<file path="config.mk">
export PLATFORM = asap7
export DESIGN_NAME = tone_decoder
export DESIGN_NICKNAME = d
export VERILOG_FILES = /design/src/rtl/tone_decoder.sv
export SDC_FILE = /design/constraint.sdc
export NUM_CORES = 1
export LEC_CHECK = 0
export BUFFER_PORTS_ARGS = -buffer_cell BUFx2_ASAP7_75t_R
export CAP_MARGIN = 40
export CORE_MARGIN = 1
export CORE_UTILIZATION = 40
export CORNER = TC
export DETAILED_ROUTE_END_ITERATION = 7
export SLEW_MARGIN = 20
export SYNTH_ARGS = -nofsm -noshare
export SYNTH_HDL_FRONTEND = slang
export SYNTH_SLANG_ARGS = --single-unit
</file>
<file path="constraint.sdc">
# times in ps, capacitances in fF
create_clock -name clk -period 1440 [get_ports clk]
set_input_delay 72 -clock clk [delete_from_list [all_inputs] [get_ports clk]]
set_output_delay 72 -clock clk [all_outputs]
set_load 3 [all_outputs]
</file>
<file path="src/rtl/tone_decoder.sv">
// Measures the period of a square-wave tone and reports which of C4..G4 it is,
// with a lock filter so a note only changes after repeated agreeing periods.
module tone_decoder #(
    parameter int CLK_MHZ  = 100,
    parameter int W        = 20,
    parameter int HALF_C4  = 1911,
    parameter int HALF_D4  = 1703,
    parameter int HALF_E4  = 1517,
    parameter int HALF_F4  = 1432,
    parameter int HALF_G4  = 1276,
    parameter int TOL      = 4000,
    parameter int LOCK_CNT = 3,
    parameter int TIMEOUT  = 1000000
) (
    input  logic         clk,
    input  logic         rst_n,
    input  logic         tone_in,
    output logic [4:0]   note,
    output logic [2:0]   note_code,
    output logic         note_valid,
    output logic [W-1:0] period,
    output logic         period_valid
);

    localparam logic [W-1:0]        NOM_C4  = W'(2 * (CLK_MHZ * HALF_C4 + 1));
    localparam logic [W-1:0]        NOM_D4  = W'(2 * (CLK_MHZ * HALF_D4 + 1));
    localparam logic [W-1:0]        NOM_E4  = W'(2 * (CLK_MHZ * HALF_E4 + 1));
    localparam logic [W-1:0]        NOM_F4  = W'(2 * (CLK_MHZ * HALF_F4 + 1));
    localparam logic [W-1:0]        NOM_G4  = W'(2 * (CLK_MHZ * HALF_G4 + 1));
    localparam logic [W-1:0]        TO_LAST = W'(TIMEOUT - 1);
    localparam logic signed [W:0]   TOL_S   = (W+1)'(TOL);
    localparam logic [2:0]          LOCK_N  = 3'(LOCK_CNT);

    typedef enum logic {
        S_IDLE,
        S_MEAS
    } state_t;

    function automatic logic in_window(input logic [W-1:0] p, input logic [W-1:0] nom);
        logic signed [W:0] d;
        d = $signed({1'b0, p}) - $signed({1'b0, nom});
        if (d[W]) d = -d;
        return (d <= TOL_S);
    endfunction

    // Lower codes are tested first so overlapping windows resolve to the lower note.
    function automatic logic [2:0] classify(input logic [W-1:0] p);
        if (in_window(p, NOM_C4)) return 3'd1;
        if (in_window(p, NOM_D4)) return 3'd2;
        if (in_window(p, NOM_E4)) return 3'd3;
        if (in_window(p, NOM_F4)) return 3'd4;
        if (in_window(p, NOM_G4)) return 3'd5;
        return 3'd0;
    endfunction

    state_t         r_state;
    state_t         w_state_nxt;
    logic           r_sync_p0;
    logic           r_sync_p1;
    logic           r_dly_p2;
    logic           w_edge;
    logic           w_meas_edge;
    logic           w_timeout;
    logic [W-1:0]   r_cnt;
    logic [W-1:0]   w_meas;
    logic [2:0]     w_cls;
    logic [W-1:0]   r_period_p3;
    logic           r_vld_p3;
    logic [2:0]     r_code;
    logic [2:0]     r_cand;
    logic [2:0]     r_ccnt;
    logic [2:0]     w_ccnt_inc;
    logic [4:0]     w_note;

    // stage p0..p2: two-flop synchronizer plus delayed copy for rising-edge detect
    always_ff @(posedge clk or negedge rst_n) begin
        if (!rst_n) begin
            r_sync_p0 <= 1'b0;
            r_sync_p1 <= 1'b0;
            r_dly_p2  <= 1'b0;
        end else begin
            r_sync_p0 <= tone_in;
            r_sync_p1 <= r_sync_p0;
            r_dly_p2  <= r_sync_p1;
        end
    end

    assign w_edge     = r_sync_p1 & ~r_dly_p2;
    assign w_meas     = r_cnt + W'(1);
    assign w_cls      = classify(w_meas);
    assign w_ccnt_inc = r_ccnt + 3'd1;

    always_ff @(posedge clk or negedge rst_n) begin
        if (!rst_n) r_state <= S_IDLE;
        else        r_state <= w_state_nxt;
    end

    always_comb begin
        w_state_nxt = r_state;
        w_meas_edge = 1'b0;
        w_timeout   = 1'b0;
        case (r_state)
            S_IDLE: begin
                if (w_edge) w_state_nxt = S_MEAS;
            end
            S_MEAS: begin
                if (w_edge) begin
                    w_meas_edge = 1'b1;
                end else if (r_cnt == TO_LAST) begin
                    w_timeout   = 1'b1;
                    w_state_nxt = S_IDLE;
                end
            end
            default: w_state_nxt = S_IDLE;
        endcase
    end

    always_ff @(posedge clk or negedge rst_n) begin
        if (!rst_n)
            r_cnt <= '0;
        else if (r_state == S_MEAS && !w_edge && !w_timeout)
            r_cnt <= r_cnt + W'(1);
        else
            r_cnt <= '0;
    end

    // stage p3: registered period and note update, both visible the cycle after the edge
    always_ff @(posedge clk or negedge rst_n) begin
        if (!rst_n) begin
            r_period_p3 <= '0;
            r_vld_p3    <= 1'b0;
        end else begin
            r_vld_p3 <= w_meas_edge;
            if (w_meas_edge) r_period_p3 <= w_meas;
        end
    end

    always_ff @(posedge clk or negedge rst_n) begin
        if (!rst_n) begin
            r_code <= 3'd0;
            r_cand <= 3'd0;
            r_ccnt <= 3'd0;
        end else if (w_timeout) begin
            r_code <= 3'd0;
            r_cand <= 3'd0;
            r_ccnt <= 3'd0;
        end else if (w_meas_edge) begin
            if (w_cls == r_code) begin
                r_ccnt <= 3'd0;
            end else if (w_cls == r_cand) begin
                if (w_ccnt_inc == LOCK_N) begin
                    r_code <= w_cls;
                    r_ccnt <= 3'd0;
                end else begin
                    r_ccnt <= w_ccnt_inc;
                end
            end else begin
                r_cand <= w_cls;
                r_ccnt <= 3'd1;
                if (LOCK_N == 3'd1) r_code <= w_cls;
            end
        end
    end

    always_comb begin
        w_note = 5'b00000;
        case (r_code)
            3'd1:    w_note = 5'b00001;
            3'd2:    w_note = 5'b00010;
            3'd3:    w_note = 5'b00100;
            3'd4:    w_note = 5'b01000;
            3'd5:    w_note = 5'b10000;
            default: w_note = 5'b00000;
        endcase
    end

    assign note         = w_note;
    assign note_code    = r_code;
    assign note_valid   = |w_note;
    assign period       = r_period_p3;
    assign period_valid = r_vld_p3;

endmodule

</file>
# After elaboration in Yosys (flattened, before gate mapping)
# Cells that the tools add are included.
[word_totals]
rom_bits = 0
inputBits = 3
ff_bits = 54
output_inout_bits = 30
wordCells = 115
latchBits = 0
mem_bits_rw = 0
n_memories = 0
[op_classes]
div = 0
bitwise = 3
n_eq_ne = 11
n_mux = 64
n_reduce_logical = 10
mul = 0
magnitude_cmp = 5
shift = 0
addsub = 12
[op_table]
columns = ["cell", "count"]
rows = [
  ["two-way mux 21 bit", 15],
  ["less-or-equal comparator 21 x 13 -> 1 bit, second input constant", 5],
  ["negation 21 bit", 5],
  ["subtractor 20 x 19 -> 21 bit, second input constant", 4],
  ["two-way mux 3 bit", 24],
  ["case mux 5 bit (5 select lines)", 1],
  ["two-way mux 1 bit", 22],
  ["subtractor 20 x 18 -> 21 bit, second input constant", 1],
  ["adder 20 x 1 -> 20 bit, second input constant", 1],
  ["equality test 20 bit, second input constant", 1],
  ["two-way mux 20 bit", 1],
  ["equality test 3 x 2 -> 1 bit, second input constant", 3],
  ["equality test 3 bit", 2],
  ["equality test 3 bit, second input constant", 2],
  ["nonzero test 2 bit", 3],
  ["OR reduction 5 bit", 1],
  ["inequality test 2 bit, second input constant", 2],
  ["AND reduction 4 bit", 1],
  ["adder 3 x 1 -> 3 bit, second input constant", 1],
  ["equality test 3 x 1 -> 1 bit, second input constant", 1],
  ["AND reduction 3 bit", 1],
  ["logical AND 1 bit", 2],
  ["logical NOT 1 bit", 2],
  ["NOT 1 bit", 2],
  ["other kinds (2)", 2],
]

# Logic depth before layout (Yosys ltp)
# Gate-level depths: netlist of run 1.
[logic_depth]
ltp_word = 44
depth_mapped = 18
depth_no_buf = 14

# Worst setup path after synthesis of run 1
# OpenSTA, ideal clock, no wires.
[synth_path]
kind = "register to register"
startpoint = "register r_cnt[1]"
endpoint = "register r_code[0], in the netlist note_code[0]"
path_stages_with_launch = 17
t_arrival_ps = 628.2
synth_period_minus_slack_ps = 647.1
setup_time_ps = 18.8
t_required_ps = 1421.2
path_slack_ps = 792.9
n_path_buf = 2
path_cell_list = "DFFASRHQNx1 -> OR5x1 -> BUFx3 -> OR3x1 -> BUFx3 -> OAI21x1 -> NAND2x2 -> OA211x2 -> OA211x2 -> OR4x1 -> OA211x2 -> AND5x1 -> AO22x2 -> XOR2x2 -> AND4x2 -> AO211x2 -> OA21x2"
[synth_via]
elab_chain_cells = 24
word_cells_on_any_way = 71
classes_between = "11 x add/sub; 5 x order compare; 4 x eq/ne; 47 x mux; 4 x reduce/logical"
[synth_rtl]
columns = ["item", "line_no", "source"]
rows = [
  ["start: declaration", "64", "logic [W-1:0] r_cnt;"],
  ["start signal: assignment", "122", "r_cnt <= r_cnt + W'(1);"],
  ["adder 20 x 1 -> 20 bit", "89", "assign w_meas = r_cnt + W'(1);"],
  ["subtractor 20 x 18 -> 21 bit", "41", "d = $signed({1'b0, p}) - $signed({1'b0, nom});"],
  ["negation 21 bit", "42", "if (d[W]) d = -d;"],
  ["two-way mux 21 bit", "42", ""],
  ["two-way mux 21 bit", "52", "if (in_window(p, NOM_G4)) return 3'd5;"],
  ["two-way mux 21 bit", "51", "if (in_window(p, NOM_F4)) return 3'd4;"],
  ["two-way mux 21 bit", "50", "if (in_window(p, NOM_E4)) return 3'd3;"],
  ["two-way mux 21 bit", "49", "if (in_window(p, NOM_D4)) return 3'd2;"],
  ["(+8 left out)", "--", ""],
  ["two-way mux 3 bit", "51", ""],
  ["two-way mux 3 bit", "50", ""],
  ["two-way mux 3 bit", "49", ""],
  ["two-way mux 3 bit", "151", "if (w_ccnt_inc == LOCK_N) begin"],
  ["two-way mux 3 bit", "150", "end else if (w_cls == r_cand) begin"],
  ["two-way mux 3 bit", "148", "if (w_cls == r_code) begin"],
  ["two-way mux 3 bit", "147", "end else if (w_meas_edge) begin"],
  ["two-way mux 3 bit", "143", "end else if (w_timeout) begin"],
  ["end signal: assignment", "152", "r_code <= w_cls;"],
  ["end signal: assignment", "160", "if (LOCK_N == 3'd1) r_code <= w_cls;"],
  ["end: declaration", "69", "logic [2:0] r_code;"],
]
# Parallel ways exist; a longest one is shown, timed or not. The select of a mux whose other input is x is not followed.
# A chain may end at the register's enable or synchronous reset.

# Worst setup path in the final report of run 1
[layout_path]
startpoint = "register r_cnt[5]"
endpoint = "register r_code[0], in the netlist note_code[0]"
# Same word-level chain as after synthesis.

==> flow_metrics.tcl, run 1 <==
set metrics [dict create \
    status "finished clean" \
    htreeDepth 2 \
    drc_errors 0 \
    min_period_ps 852 \
    grt_max_degree 55 \
    relSlewSlack 0.363 \
    multiInputGateArea_sq_um 68.7 \
    initial_utilization 0.404 \
    vias 7621 \
    slew_viol_final 0 \
    grt.busiest_layer "M2" \
    synth_warnings 1 \
    hp-class "in -> reg" \
    rr_worst_depth 14 \
    synth_area_sq_um 96.1 \
    gp_congestion 0.592 \
    fillers 1213 \
    die_w_um 17.5 \
    finClkSkew_ps 6.42 \
    synth-seq-area-share 0.213 \
    clk_pin_slew_ps 35 \
    clockBufferDepth 2 \
    grt.overflow.total 0 \
    grt.m4_usage 0.0160 \
    cts_tree "done" \
    fin_nets 823 \
    dieArea_sq_um 306 \
    criticalPathCategory "reg -> reg" \
    layout_commonest_cell "AO21x1" \
    drt_pre_antenna_iters 4 \
    num_rows 57 \
    timing.final.crit_share 0.592 \
    synth.avg_cell_area_sq_um 0.125 \
    synthTopCellsByArea "DFFASRHQNx1 (21%), XNOR2x2 (8.2%), AO21x1 (5.8%), AND2x2 (5.5%), OA211x2 (4.5%)" \
    cts_hold_buf 0 \
    drt_iter0_drc 236 \
    n_antenna_cell 0 \
    whs_path_depth 1 \
    maxCapViolCount 0 \
    setup_ws_ps 588 \
    final_cell_mix "AO21x1 (64), AND2x2 (60), INVx1 (59)" \
    synth_cell_types 52 \
    ys.flop_type "DFFASRHQNx1" \
    fin_tns_setup_ps 0 \
    max_freq_mhz 1170 \
    dpl_worst_slack_ps 610 \
    drt-total-wl_mm 2.40 \
    groute.usage.overall 0.0938 \
    ctsResizeCount 0 \
    synthArstFlopShare 1.00 \
    viasPerCell 8.15 \
    rsz0062_at_grt "no" \
    fp.dieH_um 17.5 \
    cts_root_buffer "BUFx4" \
    cp_max_fo 24 \
    worst_pin_slew_ps 204 \
    worstSetupStartpointType "register" \
    finalHoldViolCount 0 \
    detail-route-antenna-nets 0 \
    leakage_nw 97.1 \
    netlist.area_leader.share 0.213 \
    p_per_area_mw_per_mm2 899 \
    routedWlPerCell_um 2.56 \
    regArea_sq_um 20.5 \
    m3_usage 0.204 \
    clock-sinks 54 \
    numCtsBuffers 5 \
    grt_pass1_vias 6512 \
    synth-seq-cells 54 \
    dpl.hpwl_mm 1.88 \
    clkLatencyLatePin_ps 62 \
    core_sq_um 238 \
    crit_required_ps 1486 \
    end_kind "register" \
    setup_viol 0 \
    post-cts-setup-buffers 0 \
    peakVddDrop_mv 0.544 \
    cp_data_arrival_time_ps 898 \
    area_delta_synth_final_pct 5.54 \
    drive_gt1_frac 0.353 \
    use_m2 0.226 \
    synthCells 771 \
    io_buffers 32 \
    ff2ff_setup_slack_ps 588 \
    grt_pass1_wl_mm 3.66 \
    yosys.area.top_type "DFFASRHQNx1" \
    ios 33 \
]
-- logic make-up after synthesis --
group | count (synthesis) | synth area share
buffers and inverters | 109 | 0.0716
AO/OA/AOI/OAI | 246 | 0.315
AND/OR/NAND/NOR | 300 | 0.297
other | 1 | 0.000455
XOR/XNOR | 61 | 0.103
flip-flops | 54 | 0.213
-- area by class of cell --
type	instances	area share
tap	114	0.0328
inverter	62	0.0272
sequential	54	0.202
multi-input combinational	607	0.677
timing repair buffer	36	0.0276
clock buffer	5	0.00503
tie	54	0.0233
clock inverter	3	0.00489
-- power by group --
group,switching (mW),leakage [nW],internal [mW],total [mW]
clock network,0.0157,0.944,0.00764,0.0233
logic,0.0171,88.2,0.0132,0.0304
registers,0.00612,7.99,0.0314,0.0375
-- per-stage QoR --
step | total power, mW | cell area, sq um | cells | hold WS [ps] | utilization
after CTS | 0.0916 | 101 | 935 | 4.25 | 0.427
after detailed placement | 0.0687 | 100 | 927 | 48.5 | 0.422
after floorplan | 0.0645 | 98.4 | 824 | 46.6 | -
final | 0.0912 | 101 | 935 | 3.43 | 0.427
after global routing | 0.0948 | 101 | 935 | 0.271 | 0.427
after global placement | 0.0684 | 100 | 925 | 47.6 | 0.421
-- critical path, stage by stage (launching register included) --
cell         delay, ps
DFFASRHQNx1        148
OR3x1               81
NOR3x1              81
NOR2x1              95
AOI211x1            66
OR5x1               71
AND2x4              30
NAND2x1             10
AO32x1              26
AND5x1              48
AO211x2             39
XOR2x1              33
AND4x2              46
AO211x2             29
OA21x2              21
-- state kept, by name, summed over array words and instances, names as in the netlist, 3 cells and up --
signal	flops
r_cnt	20
note_code	3
period	20
r_cand	3
r_ccnt	3
-- cells in the mapped netlist (10+ instances only) --
cell         count
NOR2x1          31
OAI21x1         15
OA21x2          34
DFFASRHQNx1     54
AOI211x1        10
OR3x1           35
NAND2x1         35
BUFx2           27
AOI21x1         22
OR2x2           19
AND3x1          48
INVx1           59
AO21x1          64
OR5x1           11
AND2x2          60
OR4x1           22
OA211x2         37
AO32x1          12
BUFx3           11
XNOR2x2         49
-- per-layer routing --
metal  wire length [um]  vias to the layer above
M1                    -                     2848
M2                  950                     4337
M3                 1250                      413
M4                  174                       23
M5                   17                        0
M6                    0                        0
M7                    0                        -
-- path summary, 6_finish.rpt --
kind	startpoint	endpoint
min in group asynchronous	rst_n	r_ccnt[1]
max in group asynchronous	rst_n	r_cnt[5]
worst min register to register	r_sync_p0	r_sync_p1
worst max register to register	r_cnt[5]	note_code[0]
worst max-delay path	r_cnt[5]	note_code[0]
worst min-delay path	tone_in	r_sync_p0
Note: power is estimated with default switching activity, not from simulation.
==> run 2, diff against run 1 <==
==> constraint.sdc (replaced) <==
# times in ps, capacitances in fF
create_clock -name clk -period 890 [get_ports clk]
set_input_delay 44.5 -clock clk [delete_from_list [all_inputs] [get_ports clk]]
set_output_delay 44.5 -clock clk [all_outputs]
set_load 3 [all_outputs]
==> flow_metrics.tcl, run 2 (synthesis gave the netlist of run 1 again) <==
set metrics [dict create \
    viasPerCell 8.30 \
    grt.overflow.total 0 \
    criticalPathCategory "reg -> reg" \
    gp_congestion 0.608 \
    num_rows 57 \
    worstSetupStartpointType "register" \
    critPathSlowestCell "DFFASRHQNx1" \
    rr_worst_depth 15 \
    peakVddDrop_mv 0.812 \
    crit_required_ps 937 \
    hold_ws_ps 4.32 \
    cts_root_buffer "BUFx4" \
    reg2reg_from "r_cnt[4]" \
    relSlewSlack 0.562 \
    wl_m3_mm 1.23 \
    routedWlPerCell_um 2.55 \
    vias 7879 \
    timing.final.crit_share 0.880 \
    max_freq_mhz 1280 \
    grt_max_degree 55 \
    final_cell_area_sq_um 103 \
    min_period_ps 783 \
    clkLatencyLatePin_ps 63 \
    wl_m4_um 194 \
    crit_chain "OR5x1, BUFx3, OR3x1, OR2x2, NAND2x1, NOR2x1, OA21x2, XNOR2x2, XNOR2x2, AND5x1, AO211x2, XOR2x1, AND4x2, AO211x2, OA21x2" \
    drt_iter0_drc 229 \
    io_buffers 32 \
    dieArea_sq_um 306 \
    numCtsBuffers 5 \
    ff2ff_setup_slack_ps 107 \
    cpPeakStageDelay_ps 105 \
    post-cts-setup-buffers 0 \
    detail-route-antenna-nets 0 \
    ios 33 \
    htreeDepth 2 \
    fin_nets 837 \
    finClkSkew_ps 5.38 \
    area_delta_synth_final_pct 7.16 \
    final_core_utilization 0.433 \
    cp_data_arrival_time_ps 830 \
    maxCapViolCount 0 \
    hp-class "in -> async" \
    rsz0062_at_grt "no" \
    die_w_um 17.5 \
    finalHoldViolCount 0 \
    leakage_nw 99.9 \
    cp_max_fo 16 \
    setup_viol 0 \
    fin_tns_setup_ps 0 \
    placed_area_sq_um 101 \
    grt_pass1_vias 6606 \
    end_kind "register" \
    core_sq_um 238 \
    clk_pin_slew_ps 34 \
    groute.usage.overall 0.0930 \
    drive_gt1_frac 0.364 \
    n_antenna_cell 0 \
    initial_utilization 0.404 \
    drt_pre_antenna_iters 4 \
    fp.dieH_um 17.5 \
    drt-total-wl_mm 2.42 \
    status "finished clean" \
    final_cell_mix "AO21x1 (64), AND2x2 (60), INVx1 (59)" \
    layout_commonest_cell "AO21x1" \
    clockBufferDepth 2 \
    r2r_end "note_code[0]" \
    grt_pass1_wl_mm 3.65 \
    p_per_area_mw_per_mm2 1490 \
    cts_tree "done" \
    wirelength_m2_um 969 \
    drc_errors 0 \
    clock-sinks 54 \
    dpl.hpwl_mm 1.89 \
    worst_pin_slew_ps 140 \
    slew_viol_final 0 \
]
==> run 2: changes by cell type in the layout (fill, tap and decap cells not counted), sizes merged <==
| cell | delta |
|---|---|
| BUF | +14 |
==> run 2: report_power, final <==
group | switching, mW | internal (mW) | leakage, nW
Sequential | 0.00522 | 0.0507 | 7.99
Combinational | 0.0331 | 0.0235 | 90.8
Clock | 0.0273 | 0.0129 | 1.05
==> run 2: metrics by stage <==
step	instances	power, mW	setup slack, ps
2_1_floorplan	824	0.104	243
3_3_place_gp	933	0.113	125
3_5_place_dp	935	0.113	124
4_1_cts	945	0.152	117
5_1_grt	949	0.158	90.7
6_report	949	0.153	107
==> run 2: final cells by class <==
| type | instances | area, sq um |
|---|---|---|
| Fill cell | 1244 | 135 |
| Clock inverter | 3 | 0.569 |
| Tie cell | 54 | 2.36 |
| Inverter | 62 | 2.76 |
| Clock buffer | 5 | 0.510 |
| Sequential cell | 54 | 20.5 |
| Tap cell | 114 | 3.32 |
| Timing Repair Buffer | 50 | 4.29 |
| Multi-Input combinational cell | 607 | 68.7 |
==> run 2: critical path: cells and delay by family (launching register included) <==
family	cells	cell delay [ps]
compound gates	4	136
simple gates	7	393
buf+inv	1	34
xor+xnor	3	89
flops	1	105
==> run 2: worst max path at each step <==
| stage | startpoint | endpoint | slack (ps) |
|---|---|---|---|
| final | r_cnt[4] | note_code[0] | 107 |
| after global routing | r_cnt[4] | note_code[0] | 91 |
| after CTS | r_cnt[4] | note_code[0] | 117 |
| after detailed placement | r_cnt[4] | note_code[1] | 124 |
| after global placement | r_cnt[4] | note_code[1] | 125 |
| after floorplan | r_cnt[1] | note_code[0] | 243 |
==> run 2: repair_timing <==
item / CTS / global route
resized for setup: 0 / 0
setup endpoints to repair: 0 / 0
hold endpoints to repair: 1 / 15
hold buffers: 2 / 2
==> run 2: layer usage <==
metal | track usage | share of wire
M2 | 0.226 | 0.40
M3 | 0.198 | 0.51
M4 | 0.0162 | 0.080
M5 | 0.00810 | 0.010
M6 | 0 | 0
M7 | 0 | 0
==> run 3, diff against run 2 <==
--- a/config.mk
+++ b/config.mk
@@ -5,12 +5,12 @@
 export SDC_FILE = /design/constraint.sdc
 export NUM_CORES = 1
 export LEC_CHECK = 0
-export BUFFER_PORTS_ARGS = -buffer_cell BUFx2_ASAP7_75t_R
 export CAP_MARGIN = 40
 export CORE_MARGIN = 1
 export CORE_UTILIZATION = 40
 export CORNER = TC
 export DETAILED_ROUTE_END_ITERATION = 7
+export DONT_BUFFER_PORTS = 1
 export SLEW_MARGIN = 20
 export SYNTH_ARGS = -nofsm -noshare
 export SYNTH_HDL_FRONTEND = slang
==> constraint.sdc (replaced) <==
# times in ps, capacitances in fF
create_clock -name clk -period 760 [get_ports clk]
set_input_delay 38 -clock clk [delete_from_list [all_inputs] [get_ports clk]]
set_output_delay 38 -clock clk [all_outputs]
set_load 3 [all_outputs]
==> flow_metrics.tcl, run 3 (synthesis gave the netlist of run 1 again) <==
set metrics [dict create \
    status "finished clean" \
    clkLatencyLatePin_ps 62 \
    io_buffers 0 \
    worstHoldStart "tone_in" \
    dieArea_sq_um 306 \
    relSlewSlack 0.572 \
    max_freq_mhz 1400 \
    cts_root_buffer "BUFx4" \
    crit_required_ps 805 \
    gp_congestion 0.598 \
    ios 33 \
    drt_pre_antenna_iters 4 \
    num_rows 57 \
    peakVddDrop_mv 0.952 \
    wirelength_m2_um 964 \
    slew_viol_final 0 \
    layout_commonest_cell "AO21x1" \
    rr_worst_depth 14 \
    rsz0062_at_grt "no" \
    drive_gt1_frac 0.348 \
    grt.overflow.total 0 \
    clock-sinks 54 \
    timing.final.crit_share 0.942 \
    ff2ff_setup_slack_ps 44 \
    wl_m4_um 195 \
    crit_buf_inv 0 \
    crit_chain "OR4x1, OR3x1, AND2x2, AOI211x1, OA211x2, OAI21x1, OR4x1, OA211x2, AND5x1, AO22x2, XOR2x2, AND4x2, AO211x2, OA21x2" \
    whs_endpoint "r_sync_p0" \
    power.share.switching 0.425 \
    clockBufferDepth 2 \
    leakage_nw 97.7 \
    drc_errors 0 \
    dpl.hpwl_mm 1.93 \
    setup_ws_ps 44.2 \
    routedWlPerCell_um 2.65 \
    criticalPathCategory "reg -> reg" \
    fin_tns_setup_ps 0 \
    grt_pass1_vias 6547 \
    final_cell_mix "AO21x1 (64), AND2x2 (60), INVx1 (59)" \
    clk_pin_slew_ps 32 \
    combPwrFrac 0.389 \
    grt_max_degree 55 \
    r2r_end "note_code[1]" \
    numCtsBuffers 5 \
    hp-class "in -> reg" \
    wl_m3_mm 1.27 \
    viasPerCell 8.18 \
    critPathTopFamily "simple AND/OR/NAND/NOR gates" \
    fin_nets 816 \
    worstSetupStartpointType "register" \
    maxCapViolCount 0 \
    p_int_mw 0.101 \
    groute.usage.overall 0.0956 \
    cp_max_fo 14 \
    cts_tree "done" \
    routed.top_layer "M5" \
    post-cts-setup-buffers 0 \
    area_delta_synth_final_pct 5.45 \
    die_w_um 17.5 \
    worst_pin_slew_ps 137 \
    end_kind "register" \
    detail-route-antenna-nets 0 \
    setup_viol 0 \
    finalHoldViolCount 0 \
    p_per_area_mw_per_mm2 1730 \
    cp_data_arrival_time_ps 761 \
    n_antenna_cell 0 \
    pwr-share-seq 0.358 \
    cpPeakStageDelay_ps 72 \
    grt_pass1_wl_mm 3.70 \
    power.switching_mw 0.0746 \
    initial_utilization 0.404 \
    drt_iter0_drc 231 \
    finClkSkew_ps 4.54 \
    htreeDepth 2 \
    whs_path_depth 3 \
    fillers 1214 \
    vias 7591 \
    dpl_worst_slack_ps 59.2 \
    critPathSlowestCell "OR3x1" \
    fp.dieH_um 17.5 \
    min_period_ps 716 \
    core_sq_um 238 \
    drt-total-wl_mm 2.46 \
    pwr-share-clk 0.253 \
    reg2reg_from "r_cnt[6]" \
]
==> run 3: stage by stage <==
stage	cell area (sq um)	std cells	hold slack (ps)	util	power, mW
finish	101	928	6.22	0.426	0.175
CTS	101	923	4.74	0.423	0.175
detailed placement	99.5	911	17.5	0.418	0.130
global route	101	928	2.34	0.426	0.181
floorplan	98.4	824	16.8	-	0.122
global placement	99.2	909	17.6	0.417	0.129
==> run 3: area by class of cell <==
class | instances | area [sq um] | area share
clock buffer | 5 | 0.510 | 0.00504
clock inverter | 3 | 0.306 | 0.00302
inverter | 62 | 2.76 | 0.0272
multi-input combinational | 607 | 68.7 | 0.678
sequential | 54 | 20.5 | 0.202
tap | 114 | 3.32 | 0.0328
tie | 54 | 2.36 | 0.0233
timing repair buffer | 29 | 2.90 | 0.0286
==> run 3: how the worst max path moves through the flow <==
stage | startpoint | end | slack (ps) | cells past startpoint
4_1_cts | r_cnt[1] | note_code[1] | 53 | 14
3_3_place_gp | r_cnt[1] | note_code[1] | 62 | 14
3_5_place_dp | r_cnt[1] | note_code[1] | 59 | 14
6_report | r_cnt[6] | note_code[1] | 44 | 14
2_1_floorplan | r_cnt[1] | note_code[0] | 113 | 16
5_1_grt | r_cnt[3] | note_code[1] | 28 | 15
==> run 3: routing by layer <==
metal	vias to the layer above	global-route usage
M5	0	0.00544
M7	-	0
M2	4268	0.229
M3	455	0.209
M1	2833	-
M4	35	0.0159
M6	0	0
==> run 3: repair_timing <==
item | 4_1_cts | 5_1_grt
hold buffers | 4 | 3
resized for setup | 0 | 0
hold endpoints to repair | 55 | 15
==> run 3: worst reg2reg max path: stages (launching register included) <==
cell	delay, ps
DFFASRHQNx1	70
OR4x1	58
OR3x1	72
AND2x2	51
AOI211x1	54
OA211x2	68
OAI21x1	38
OR4x1	45
OA211x2	38
AND5x1	30
AO22x2	39
XOR2x2	43
AND4x2	42
AO211x2	29
OA21x2	21
==> run 3: power groups by stage <==
stage / logic [mW] / registers [mW] / clock network, mW
after detailed placement: 0.0650 / 0.0646 / 0
after CTS: 0.0670 / 0.0627 / 0.0451
after global routing: 0.0711 / 0.0630 / 0.0472
after floorplan: 0.0574 / 0.0648 / 0
after global placement: 0.0644 / 0.0645 / 0
final: 0.0683 / 0.0627 / 0.0443
